**src/rtl/ncl_phase_sequencer.sv**
```systemverilog
// ncl_phase_sequencer
//   Clocked phase controller for a dual-rail NULL-convention combinational
//   array. Drives the array with high-NULL, low-NULL and DATA wavefronts,
//   watches the synchronized array outputs for completion, captures each
//   DATA result into the next input word, and flags a stalled array.
//
// Optional feature macro: NCL_SEQ_CHECK_EN
//   Defined:   each capture is checked against previous result + 1; a
//              mismatch sets the sticky check_err (first capture after a
//              seed load is not checked).
//   Undefined: no check logic, check_err is tied 0.
//
// Ports
//   clk, rst_n     clock (rising edge), asynchronous active-low reset
//   run_en         level, keep iterating while high
//   seed_load      in IDLE, load seed_in into the working word
//   seed_in        dual-rail seed word
//   rails_out      registered dual-rail drive into the array
//   rails_in       array outputs, asynchronous to clk
//   result         decoded single-rail value of the last captured word
//   result_valid   one-cycle pulse per capture
//   phase          IDLE=0 HNULL=1 LNULL=2 DATA=3 CAPTURE=4
//   iter_count     completed captures, wrapping
//   timeout_err    sticky watchdog flag
//   check_err      sticky increment-check flag (0 without the macro)

module ncl_phase_sequencer #(
   parameter int unsigned WIDTH       = 24,
   parameter int unsigned SYNC_STAGES = 2,
   parameter int unsigned TIMEOUT     = 1023
) (
   input  logic                 clk,
   input  logic                 rst_n,
   input  logic                 run_en,
   input  logic                 seed_load,
   input  logic [2*WIDTH-1:0]   seed_in,
   output logic [2*WIDTH-1:0]   rails_out,
   input  logic [2*WIDTH-1:0]   rails_in,
   output logic [WIDTH-1:0]     result,
   output logic                 result_valid,
   output logic [2:0]           phase,
   output logic [15:0]          iter_count,
   output logic                 timeout_err,
   output logic                 check_err
);

   localparam int unsigned RW    = 2 * WIDTH;
   localparam int unsigned NSYNC = (SYNC_STAGES < 2) ? 2 : SYNC_STAGES;
   localparam int unsigned WD_W  = (TIMEOUT < 2) ? 1 : $clog2(TIMEOUT + 1);

   localparam logic [2:0] ST_IDLE    = 3'd0;
   localparam logic [2:0] ST_HNULL   = 3'd1;
   localparam logic [2:0] ST_LNULL   = 3'd2;
   localparam logic [2:0] ST_DATA    = 3'd3;
   localparam logic [2:0] ST_CAPTURE = 3'd4;

   // Single-rail value of a dual-rail word: the upper rail of each pair.
   function automatic logic [WIDTH-1:0] decode(input logic [RW-1:0] w);
      logic [WIDTH-1:0] v;
      v = '0;
      for (int i = 0; i < WIDTH; i++) v[i] = w[2*i+1];
      return v;
   endfunction

   // Dual-rail encoding of a single-rail value.
   function automatic logic [RW-1:0] encode(input logic [WIDTH-1:0] v);
      logic [RW-1:0] w;
      w = '0;
      for (int i = 0; i < WIDTH; i++) w[2*i +: 2] = v[i] ? 2'b10 : 2'b01;
      return w;
   endfunction

   localparam logic [RW-1:0] WORK_RST = encode(WIDTH'(1));

   // ---------------------------------------------------------------
   // Input synchronizer
   // ---------------------------------------------------------------
   logic [RW-1:0] sync_q [NSYNC];
   logic [RW-1:0] sync_d [NSYNC];
   logic [RW-1:0] s;

   always_comb begin
      sync_d[0] = rails_in;
      for (int i = 1; i < NSYNC; i++) sync_d[i] = sync_q[i-1];
   end

   always_ff @(posedge clk or negedge rst_n) begin
      if (!rst_n) begin
         for (int i = 0; i < NSYNC; i++) sync_q[i] <= '1;
      end else begin
         for (int i = 0; i < NSYNC; i++) sync_q[i] <= sync_d[i];
      end
   end

   assign s = sync_q[NSYNC-1];

   // ---------------------------------------------------------------
   // Completion detectors with two-cycle stability filter
   // ---------------------------------------------------------------
   logic       dr_c, hn_c, ln_c;
   logic [2:0] det_q, det_d;
   logic       dr_seen_c, hn_seen_c, ln_seen_c;

   always_comb begin
      dr_c = 1'b1;
      for (int i = 0; i < WIDTH; i++) dr_c = dr_c & (s[2*i+1] ^ s[2*i]);
   end

   assign hn_c  = &s;
   assign ln_c  = ~|s;
   assign det_d = {dr_c, hn_c, ln_c};

   // A detector is trusted only when it holds on two consecutive cycles.
   assign dr_seen_c = dr_c & det_q[2];
   assign hn_seen_c = hn_c & det_q[1];
   assign ln_seen_c = ln_c & det_q[0];

   // ---------------------------------------------------------------
   // Phase FSM, watchdog and capture datapath
   // ---------------------------------------------------------------
   logic [2:0]       state_q, state_d;
   logic [RW-1:0]    rails_out_q, rails_out_d;
   logic [RW-1:0]    work_q, work_d;
   logic [WIDTH-1:0] result_q, result_d;
   logic             result_valid_q, result_valid_d;
   logic [15:0]      iter_q, iter_d;
   logic             timeout_err_q, timeout_err_d;
   logic [WD_W-1:0]  wd_q, wd_d;
   logic             wd_expired_c;
   logic             cap_c;
   logic             seed_c;

   // Last allowed cycle in a phase; the state is left on that edge.
   assign wd_expired_c = (wd_q == WD_W'(TIMEOUT - 1));
   assign cap_c        = (state_q == ST_DATA) && dr_seen_c;
   assign seed_c       = (state_q == ST_IDLE) && seed_load;

   always_comb begin
      state_d        = state_q;
      rails_out_d    = rails_out_q;
      work_d         = work_q;
      result_d       = result_q;
      result_valid_d = 1'b0;
      iter_d         = iter_q;
      timeout_err_d  = timeout_err_q;
      wd_d           = '0;

      case (state_q)
         ST_IDLE: begin
            rails_out_d = '1;
            if (seed_load) begin
               work_d = seed_in;
            end else if (run_en) begin
               state_d       = ST_HNULL;
               timeout_err_d = 1'b0;
            end
         end
         ST_HNULL: begin
            rails_out_d = '1;
            if (hn_seen_c) begin
               state_d = ST_LNULL;
            end else if (wd_expired_c) begin
               state_d       = ST_IDLE;
               timeout_err_d = 1'b1;
            end
         end
         ST_LNULL: begin
            rails_out_d = '0;
            if (ln_seen_c) begin
               state_d = ST_DATA;
            end else if (wd_expired_c) begin
               state_d       = ST_IDLE;
               timeout_err_d = 1'b1;
            end
         end
         ST_DATA: begin
            rails_out_d = work_q;
            if (dr_seen_c) begin
               state_d        = ST_CAPTURE;
               work_d         = s;
               result_d       = decode(s);
               result_valid_d = 1'b1;
               iter_d         = iter_q + 16'd1;
            end else if (wd_expired_c) begin
               state_d       = ST_IDLE;
               timeout_err_d = 1'b1;
            end
         end
         ST_CAPTURE: begin
            // Hold the DATA drive so the spacer starts with HNULL proper.
            state_d = run_en ? ST_HNULL : ST_IDLE;
         end
         default: begin
            state_d     = ST_IDLE;
            rails_out_d = '1;
         end
      endcase

      // Watchdog runs only while waiting on the array; clears on entry.
      if ((state_d == state_q) &&
          ((state_q == ST_HNULL) || (state_q == ST_LNULL) || (state_q == ST_DATA))) begin
         wd_d = wd_q + WD_W'(1);
      end
   end

   always_ff @(posedge clk or negedge rst_n) begin
      if (!rst_n) begin
         state_q        <= ST_IDLE;
         rails_out_q    <= '1;
         work_q         <= WORK_RST;
         result_q       <= WIDTH'(1);
         result_valid_q <= 1'b0;
         iter_q         <= '0;
         timeout_err_q  <= 1'b0;
         wd_q           <= '0;
         det_q          <= '0;
      end else begin
         state_q        <= state_d;
         rails_out_q    <= rails_out_d;
         work_q         <= work_d;
         result_q       <= result_d;
         result_valid_q <= result_valid_d;
         iter_q         <= iter_d;
         timeout_err_q  <= timeout_err_d;
         wd_q           <= wd_d;
         det_q          <= det_d;
      end
   end

   // ---------------------------------------------------------------
   // Optional increment check
   // ---------------------------------------------------------------
`ifdef NCL_SEQ_CHECK_EN
   logic check_err_q, check_err_d;
   logic first_q, first_d;

   always_comb begin
      check_err_d = check_err_q;
      first_d     = first_q;
      if (seed_c) begin
         first_d = 1'b1;
      end else if (cap_c) begin
         first_d = 1'b0;
         if (!first_q && (decode(s) != (result_q + WIDTH'(1)))) check_err_d = 1'b1;
      end
   end

   always_ff @(posedge clk or negedge rst_n) begin
      if (!rst_n) begin
         check_err_q <= 1'b0;
         first_q     <= 1'b0;
      end else begin
         check_err_q <= check_err_d;
         first_q     <= first_d;
      end
   end

   assign check_err = check_err_q;
`else
   logic unused_c;
   assign unused_c  = &{1'b0, cap_c, seed_c};
   assign check_err = 1'b0;
`endif

   assign rails_out    = rails_out_q;
   assign result       = result_q;
   assign result_valid = result_valid_q;
   assign phase        = state_q;
   assign iter_count   = iter_q;
   assign timeout_err  = timeout_err_q;

endmodule

```
**config.mk**
```make
export PLATFORM = asap7
export DESIGN_NAME = ncl_phase_sequencer
export DESIGN_NICKNAME = d
export VERILOG_FILES = /design/src/rtl/ncl_phase_sequencer.sv
export SDC_FILE = /design/constraint.sdc
export NUM_CORES = 1
export LEC_CHECK = 0
export ABC_AREA = 1
export ABC_CLOCK_PERIOD_IN_PS = 360
export BUFFER_PORTS_ARGS = -buffer_cell BUFx2_ASAP7_75t_R
export CAP_MARGIN = 40
export CORE_MARGIN = 3
export CORE_UTILIZATION = 40
export CORNER = TC
export CTS_CLUSTER_SIZE = 8
export DETAILED_ROUTE_END_ITERATION = 16
export PLACE_DENSITY_LB_ADDON = 0.25
export SYNTH_ARGS = -nofsm -noshare
export SYNTH_HDL_FRONTEND = slang
export SYNTH_SLANG_ARGS = --single-unit
```
**constraint.sdc**
```tcl
# times in ps, capacitances in fF
create_clock -name clk -period 360 [get_ports clk]
set_input_delay 72 -clock clk [delete_from_list [all_inputs] [get_ports clk]]
set_output_delay 72 -clock clk [all_outputs]
set_load 3 [all_outputs]
```
==> flow_metrics.py, run 1 <==
metrics = {
    "run_status": {
        "status": "finished, violations left",
        "violations": "negative setup slack",
    },
    "critical_path": {
        "start_kind": "flop",
        "regToRegStartpoint": "s[3]",
        "rr_worst_depth": 14,
        "worstPathMaxFanout": 7,
        "end_kind": "flop",
        "r2r_slack_ps": -10,
        "critPathArrivalTime_ps": 448,
        "cp_data_required_time_ps": 437,
        "reg2reg_to": "wd_q[4]",
        "worstSetupPathType": "reg2reg",
    },
    "placement": {
        "routabilityCongestion": 0.564,
        "post_dp_cell_area_um2": 204,
        "dp_hpwl_mm": 3.29,
        "post-place-ws_ps": -7.98,
        "io_buffers": 192,
    },
    "power": {
        "p_leak_nw": 182,
        "powerDensity_mw_per_mm2": 6330,
        "p_comb_frac": 0.111,
        "clkPwrFrac": 0.468,
        "seqPwrFrac": 0.420,
        "p_sw_mw": 0.390,
        "ir_worst_vdd_mv": 2.68,
        "swShare": 0.271,
        "p_int_mw": 1.05,
        "power_mw": 1.44,
    },
    "global_routing": {
        "grt_overflow": 0,
        "grt_pass1_wl_mm": 6.39,
        "grt_max_degree": 49,
        "track_usage": 0.0719,
        "grt_pass1_vias": 10900,
    },
    "clocking": {
        "cts_tree": "built",
        "htreeDepth": 2,
        "cts_sinks": 249,
        "cts_buffer_depth": 3,
        "clk_latency_ps": 100,
        "cts.reportedPaths.clkPinSlew_ps": 13,
        "cts-root-buf": "BUFx4",
        "numCtsBuffers": 37,
    },
    "route": {
        "vias_per_cell": 6.17,
        "firstDrtPassIters": 4,
        "drc": 0,
        "routedWlPerCell_um": 2.25,
        "wl_mm": 4.41,
        "vias": 12100,
        "drt_iter0_markers": 235,
        "antenna_left": 0,
    },
    "cells_and_area": {
        "num_antenna_cells": 0,
        "syn_to_final_growth_pct": 32.0,
        "final_cell_mix": "322 x BUFx2, 249 x DFFASRHQNx1, 249 x TIEHIx1",
        "layout_commonest_cell": "BUFx2",
        "drive_gt1_frac": 0.363,
        "multi_input_area_um2": 65.8,
        "regArea_um2": 94.4,
        "fin_area_um2": 228,
        "finalNetCount": 1900,
        "fillers": 2247,
    },
    "yosys": {
        "ys_seq_area_frac": 0.547,
        "synth_flop_cell": "DFFASRHQNx1",
        "yosysWarningCount": 1,
        "avgSynthCellArea_um2": 0.152,
        "syn_inst": 1134,
        "synth_seq_cells": 249,
        "async_reset_ff_frac": 1.00,
        "synth.lib_cells_used.distinct": 32,
        "syn-cell-area_um2": 172,
    },
    "die": {
        "start_util": 0.405,
        "ios": 194,
        "rows": 76,
        "die_area_um2": 716,
        "die_h_um": 26.8,
        "core_um2": 426,
        "die_w_um": 26.8,
    },
    "min_path": {
        "hp-start": "rails_in[37]",
        "holdPathStages": 3,
        "hold_path_class": "in2reg",
        "holdPathEnd": "sync_d[37]",
    },
    "timing": {
        "worst_slack_ps": -10.5,
        "setup_viol": 13,
        "slew-limit-headroom": 0.401,
        "worst_slew_pin_slew_ps": 192,
        "slew_violations": 0,
        "period_share": 1.03,
        "rsz0062_at_grt": "yes",
        "hold_viol_final": 0,
        "max_clock_freq_ghz": 2.70,
        "finClkSkew_ps": 7.87,
        "post-route-min-period_ps": 370,
    },
    "flow_run": {
        "maxCapViolCount": 0,
    },
}
[synth_stat cells, types with 6 or more instances]
master	number	area share
DFFASRHQNx1	249	0.55
OA21x2	77	0.046
AO21x1	108	0.055
OAI21x1	56	0.038
AOI21x1	8	0.0054
NOR3x1	6	0.0056
NOR2x1	181	0.092
BUFx3	18	0.0091
NAND2x1	113	0.057
BUFx4f	10	0.0068
AND2x2	18	0.0091
INVx1	163	0.041
OR3x1	6	0.0030
NOR2x2	24	0.020
BUFx2	32	0.014
XOR2x2	18	0.017
NAND2x2	7	0.0059
AND3x1	9	0.0046
[registers in the layout, indices dropped and copies added, names as in the netlist, 3 cells and up]
| name | flops |
|---|---|
| sync_d | 48 |
| result | 24 |
| iter_count | 16 |
| s | 48 |
| rails_out | 48 |
| work_q | 48 |
| wd_q | 10 |
| det_q | 3 |
[cells by family after synthesis]
group / Yosys count / synth area share
XOR/XNOR: 20 / 0.0186
flip-flops: 249 / 0.547
other: 2 / 0.000507
AND/OR/NAND/NOR: 373 / 0.206
buffers and inverters: 231 / 0.0762
AO/OA/AOI/OAI: 259 / 0.152
[through the flow]
stage          hold slack (ps)  std cells  setup TNS (ps)  utilization
4_1_cts                  0.612       1889           -7.20        0.516
2_1_floorplan             45.3       1382               0            -
5_1_grt                 0.0511       1956            -379        0.535
3_3_place_gp              46.7       1734            -118        0.478
3_5_place_dp              47.0       1734           -95.5        0.478
6_report                  9.60       1956           -87.2        0.535
[repair_timing]
action / in CTS / in global routing
hold buffers: 99 / 29
hold endpoints to repair: 79 / 29
setup endpoints to repair: 48 / 68
gates resized for setup: 3 / 49
cloned: 0 / 7
setup buffers: 13 / 31
pin swaps: 2 / 13
[routing by layer]
metal	routed length, um	up-vias	GRT usage
M1	-	4557	-
M4	523	173	0.0338
M6	0	0	0
M5	316	6	0.0322
M7	0	-	0
M2	1600	6660	0.158
M3	1970	676	0.132
[area by class of cell]
type	count	area share
tie	250	0.0480
clock buffer	41	0.0313
sequential	249	0.415
inverter	166	0.0325
multi-input combinational	652	0.289
tap	152	0.0195
clock inverter	2	0.000705
timing repair buffer	444	0.164
[critical path, stage by stage, from the launching register on]
cell and delay (ps):
DFFASRHQNx1 80, NOR2x2 28, BUFx3 25, NAND2x1 11, NOR2x1 16, NAND2x1 21, NOR2x1 15, NAND2x1 23
OAI21x1 15, AOI21x1 20, INVx1 17, AOI21x1 14, OAI21x1 16, BUFx6f 29, NOR2x2 12
[power by group through the flow]
stage	logic [mW]	registers, mW	clock network, mW
2_1_floorplan	0.0694	0.615	0
3_3_place_gp	0.124	0.619	0
3_5_place_dp	0.124	0.619	0
4_1_cts	0.147	0.606	0.686
5_1_grt	0.170	0.606	0.715
6_report	0.160	0.605	0.674
[worst max-delay path by stage]
| stage | from | slack (ps) | cells after the start | end |
|---|---|---|---|---|
| 6_report | s[3] | -10 | 14 | wd_q[4] |
| 5_1_grt | s[3] | -16 | 14 | wd_q[4] |
| 4_1_cts | s[38] | -1 | 11 | work_q[28] |
| 3_5_place_dp | s[32] | -8 | 11 | work_q[22] |
| 3_3_place_gp | s[32] | -8 | 11 | work_q[32] |
| 2_1_floorplan | s[38] | 31 | 11 | timeout_err |
No activity file was read; power rests on OpenSTA's default activity.
==> inputs of run 2 (changes only) <==
- PLACE_DENSITY: not set -> 0.67
- PLACE_DENSITY_LB_ADDON: 0.25 -> not set
==> run 2 against run 1 <==
Net effect:
- the flow now finishes without violations
- die area unchanged
- critical endpoint is now work_q[2]
- clock skew grew 0.98 ps
- utilization decreased by 0.87 points
==> flow_metrics.py, run 2 (synthesis results as in run 1) <==
metrics = {
    "critical_path": {
        "worstSetupPathType": "reg2reg",
        "worstPathMaxFanout": 8,
        "startpoint": "s[18]",
        "rr_worst_depth": 11,
        "regToRegStartpoint": "s[18]",
        "critPathArrivalTime_ps": 436,
        "reg2reg_to": "work_q[2]",
        "r2r_slack_ps": 0.4,
        "crit_end": "work_q[2]",
        "cp_data_required_time_ps": 437,
        "end_kind": "flop",
        "start_kind": "flop",
    },
    "placement": {
        "routabilityCongestion": 0.562,
        "post_dp_cell_area_um2": 202,
        "post-place-ws_ps": 0.278,
        "dp_hpwl_mm": 3.23,
        "io_buffers": 192,
    },
    "timing": {
        "worst_slack_ps": 0.407,
        "hold_viol_final": 0,
        "finClkSkew_ps": 8.85,
        "period_share": 0.999,
        "hold_ws_ps": 8.75,
        "slew_violations": 0,
        "post-route-min-period_ps": 360,
        "rsz0062_at_grt": "yes",
        "max_clock_freq_ghz": 2.78,
        "fin_setup_tns_ps": 0,
        "worst_slew_pin_slew_ps": 213,
        "slew-limit-headroom": 0.335,
        "setup_viol": 0,
    },
    "route": {
        "vias": 11900,
        "routedWlPerCell_um": 2.21,
        "wl_mm": 4.24,
        "antenna_left": 0,
        "vias_per_cell": 6.19,
        "drt_iter0_markers": 168,
        "firstDrtPassIters": 4,
        "drc": 0,
    },
    "cells_and_area": {
        "num_antenna_cells": 0,
        "layout_commonest_cell": "BUFx2",
        "final_cell_mix": "295 x BUFx2, 249 x DFFASRHQNx1, 249 x TIEHIx1",
        "drive_gt1_frac": 0.348,
        "fin_area_um2": 224,
        "syn_to_final_growth_pct": 29.8,
        "finalNetCount": 1865,
    },
    "clocking": {
        "numCtsBuffers": 37,
        "cts-root-buf": "BUFx4",
        "cts.reportedPaths.clkPinSlew_ps": 14,
        "cts_sinks": 249,
        "cts_tree": "built",
        "cts_buffer_depth": 3,
        "htreeDepth": 2,
        "clk_latency_ps": 100,
    },
    "power": {
        "powerDensity_mw_per_mm2": 6370,
        "p_leak_nw": 175,
        "ir_worst_vdd_mv": 2.67,
    },
    "global_routing": {
        "grt_overflow": 0,
        "grt_pass1_wl_mm": 6.23,
        "grt_pass1_vias": 10900,
        "track_usage": 0.0694,
        "grt_max_degree": 51,
    },
    "flow_run": {
        "maxCapViolCount": 0,
    },
    "die": {
        "die_area_um2": 716,
        "start_util": 0.405,
        "core_um2": 426,
        "die_w_um": 26.8,
        "rows": 76,
        "ios": 194,
        "die_h_um": 26.8,
    },
    "run_status": {
        "status": "finished, final reports clean",
    },
    "min_path": {
        "hold_path_class": "in2reg",
        "holdPathStages": 3,
    },
}
## run 2: layout make-up
cell class / count / area (um2)
Clock buffer: 40 / 7.06
Clock inverter: 2 / 0.175
Fill cell: 2278 / 202
Inverter: 166 / 7.38
Multi-Input combinational cell: 653 / 65.8
Sequential cell: 249 / 94.4
Tap cell: 152 / 4.43
Tie cell: 250 / 10.9
Timing Repair Buffer: 408 / 33.7
## run 2: worst min path at each step
| stage | start | to | slack [ps] |
|---|---|---|---|
| 6_report | rails_in[22] | sync_d[22] | 9 |
| 5_1_grt | rails_in[41] | sync_d[41] | 0.07 |
| 4_1_cts | rails_in[27] | sync_d[27] | 2 |
| 3_5_place_dp | sync_d[9] | s[9] | 47 |
| 3_3_place_gp | sync_d[35] | s[35] | 47 |
| 2_1_floorplan | rst_n | rails_out[0] | 45 |
## run 2: repair_timing
action	in CTS	in global routing
pin swaps	1	22
setup endpoints to repair	46	79
hold endpoints to repair	77	2
gates resized for setup	1	33
hold buffers	99	2
setup buffers	6	41
gates cloned	0	7
## run 2: per-stage QoR
step	cells	utilization	power [mW]
4_1_cts	1870	0.511	1.43
5_1_grt	1920	0.526	1.48
3_5_place_dp	1723	0.475	0.738
3_3_place_gp	1723	0.475	0.737
6_report	1920	0.526	1.43
2_1_floorplan	1382	-	0.684
## run 2: critical path: stages, from the launching register on
cell and delay (ps):
DFFASRHQNx1 72, NOR2x1 29, NOR2x1 19, NAND2x1 17, NOR2x1 15, NAND2x1 18
NOR3x1 25, NAND3x2 36, NAND2x2 31, BUFx6f 36, NOR2x1 13, AO21x1 17
## run 2: report_power, final
part | total [mW] | internal (mW) | switching, mW
Clock | 0.667 | 0.384 | 0.284
Combinational | 0.154 | 0.0692 | 0.0849
Sequential | 0.604 | 0.590 | 0.0137
## run 2: per-layer routing
metal	GRT usage	wire [um]	vias to the layer above
M1	-	-	4485
M6	0	0	0
M2	0.151	1490	6532
M4	0.0267	483	191
M3	0.126	1860	682
M5	0.0398	400	0
M7	0	0	-
==> inputs of run 3 (changes only) <==
- BUFFER_PORTS_ARGS: -buffer_cell BUFx2_ASAP7_75t_R -> -buffer_cell BUFx4_ASAP7_75t_R
- PLACE_DENSITY: 0.67 -> 0.63
==> run 3 against run 2 <==
Net effect:
- cell count fell by 1.1%
- fmax up 0.72%
- global-route usage about the same
- final area grew 1.0%
- critical path type unchanged
- largest power group unchanged
==> flow_metrics.py, run 3 (synthesis results as in run 1) <==
metrics = {
    "clocking": {
        "cts_tree": "built",
        "numCtsBuffers": 37,
        "clk_latency_ps": 97,
        "cts-root-buf": "BUFx4",
        "cts_buffer_depth": 3,
        "cts.reportedPaths.clkPinSlew_ps": 14,
        "cts_sinks": 249,
        "htreeDepth": 2,
    },
    "die": {
        "rows": 76,
        "die_h_um": 26.8,
        "start_util": 0.405,
        "die_area_um2": 716,
        "core_um2": 426,
        "ios": 194,
        "die_w_um": 26.8,
    },
    "route": {
        "drc": 0,
        "vias": 11800,
        "drt_iter0_markers": 177,
        "vias_per_cell": 6.19,
        "wl_m2_mm": 1.50,
        "wl_m3_mm": 1.79,
        "antenna_left": 0,
        "m4WireLength_um": 512,
        "routedWlPerCell_um": 2.20,
        "wl_mm": 4.18,
        "firstDrtPassIters": 4,
    },
    "timing": {
        "period_share": 0.992,
        "max_clock_freq_ghz": 2.80,
        "finClkSkew_ps": 6.66,
        "slew_violations": 0,
        "rsz0062_at_grt": "yes",
        "worst_slew_pin_slew_ps": 200,
        "setup_viol": 0,
        "worst_slack_ps": 2.97,
        "hold_viol_final": 0,
        "post-route-min-period_ps": 357,
        "slew-limit-headroom": 0.374,
    },
    "critical_path": {
        "cpPeakStageDelay_ps": 81,
        "critPathArrivalTime_ps": 431,
        "r2r_slack_ps": 3,
        "cp_data_required_time_ps": 434,
        "path_cells": "BUFx3 -> AOI22x1 -> NAND2x1 -> NOR2x1 -> NAND2x1 -> NOR3x1 -> NAND3x2 -> NAND2x2 -> BUFx6f -> NOR2x1 -> AO21x1",
        "path_buf_inv": 2,
        "end_kind": "flop",
        "worstPathMaxFanout": 21,
        "critical-path-top-delay-family": "simple AND/OR/NAND/NOR gates",
        "worstSetupPathType": "reg2reg",
        "cpMaxStageDelayCell": "DFFASRHQNx1",
        "start_kind": "flop",
    },
    "global_routing": {
        "grt_pass1_vias": 10800,
        "grt_overflow": 0,
        "grt_pass1_wl_mm": 6.22,
        "track_usage": 0.0698,
        "grt_max_degree": 51,
    },
    "power": {
        "powerDensity_mw_per_mm2": 6180,
        "ir_worst_vdd_mv": 2.87,
        "p_leak_nw": 183,
    },
    "run_status": {
        "status": "finished, final reports clean",
    },
    "min_path": {
        "hold_path_class": "in2async",
    },
    "cells_and_area": {
        "finalNetCount": 1844,
        "syn_to_final_growth_pct": 31.1,
        "fin_util": 0.532,
        "final_cell_mix": "249 x DFFASRHQNx1, 249 x TIEHIx1, 196 x BUFx4",
        "drive_gt1_frac": 0.335,
        "num_antenna_cells": 0,
    },
    "placement": {
        "io_buffers": 192,
        "post-place-ws_ps": 3.48,
        "routabilityCongestion": 0.557,
        "dp_hpwl_mm": 3.23,
    },
    "flow_run": {
        "maxCapViolCount": 0,
    },
}
run 3: worst paths after layout:
path                               from       endpoint  cells past startpoint
max                               s[34]     work_q[42]                     11
min in group clk           rails_in[24]     sync_d[24]                      3
min reg2reg                   sync_d[3]           s[3]                      1
min                               rst_n  rails_out[22]                      3
max in group asynchronous         rst_n          s[42]                      4
max reg2reg                       s[34]     work_q[42]                     11
run 3: stage by stage:
stage / instance area (um2) / hold WS (ps) / setup TNS [ps] / power [mW] / instances
finish: 226 / 12.9 / 0 / 1.40 / 1899
global route: 226 / 6.91 / -79.4 / 1.45 / 1899
CTS: 223 / 10.4 / 0 / 1.40 / 1872
detailed placement: 209 / 46.9 / 0 / 0.751 / 1728
global placement: 209 / 46.9 / 0 / 0.751 / 1728
floorplan: 183 / 45.3 / 0 / 0.684 / 1382
run 3: tightest hold or removal path, stage by stage:
cell and delay, ps:
BUFx2 13, BUFx2 17, BUFx10 27
run 3: layout make-up:
cell class	instances	area, um2
clock buffers	40	6.53
clock inverters	2	0.175
fillers	2310	199
inverters	166	7.36
multi-input cells	652	65.0
flip-flops and latches	249	94.4
well taps	152	4.43
tie cells	250	10.9
repair buffers	388	37.4
run 3: repair_timing:
| action | in CTS | in global routing |
|---|---|---|
| hold buffers | 99 | 0 |
| gates resized for setup | 1 | 10 |
| pin swaps | 0 | 10 |
| setup buffers | 3 | 27 |
| hold endpoints to repair | 91 | 0 |
| setup endpoints to repair | 3 | 74 |
run 3: power breakdown:
| group | internal [mW] | switching [mW] |
|---|---|---|
| Sequential | 0.590 | 0.0133 |
| Combinational | 0.0783 | 0.0850 |
| Clock | 0.347 | 0.283 |
run 3: metal layers:
metal	track usage	share of wire
M2	0.152	0.36
M7	0	0
M3	0.123	0.43
M6	0	0.0012
M4	0.0316	0.12
M5	0.0397	0.090
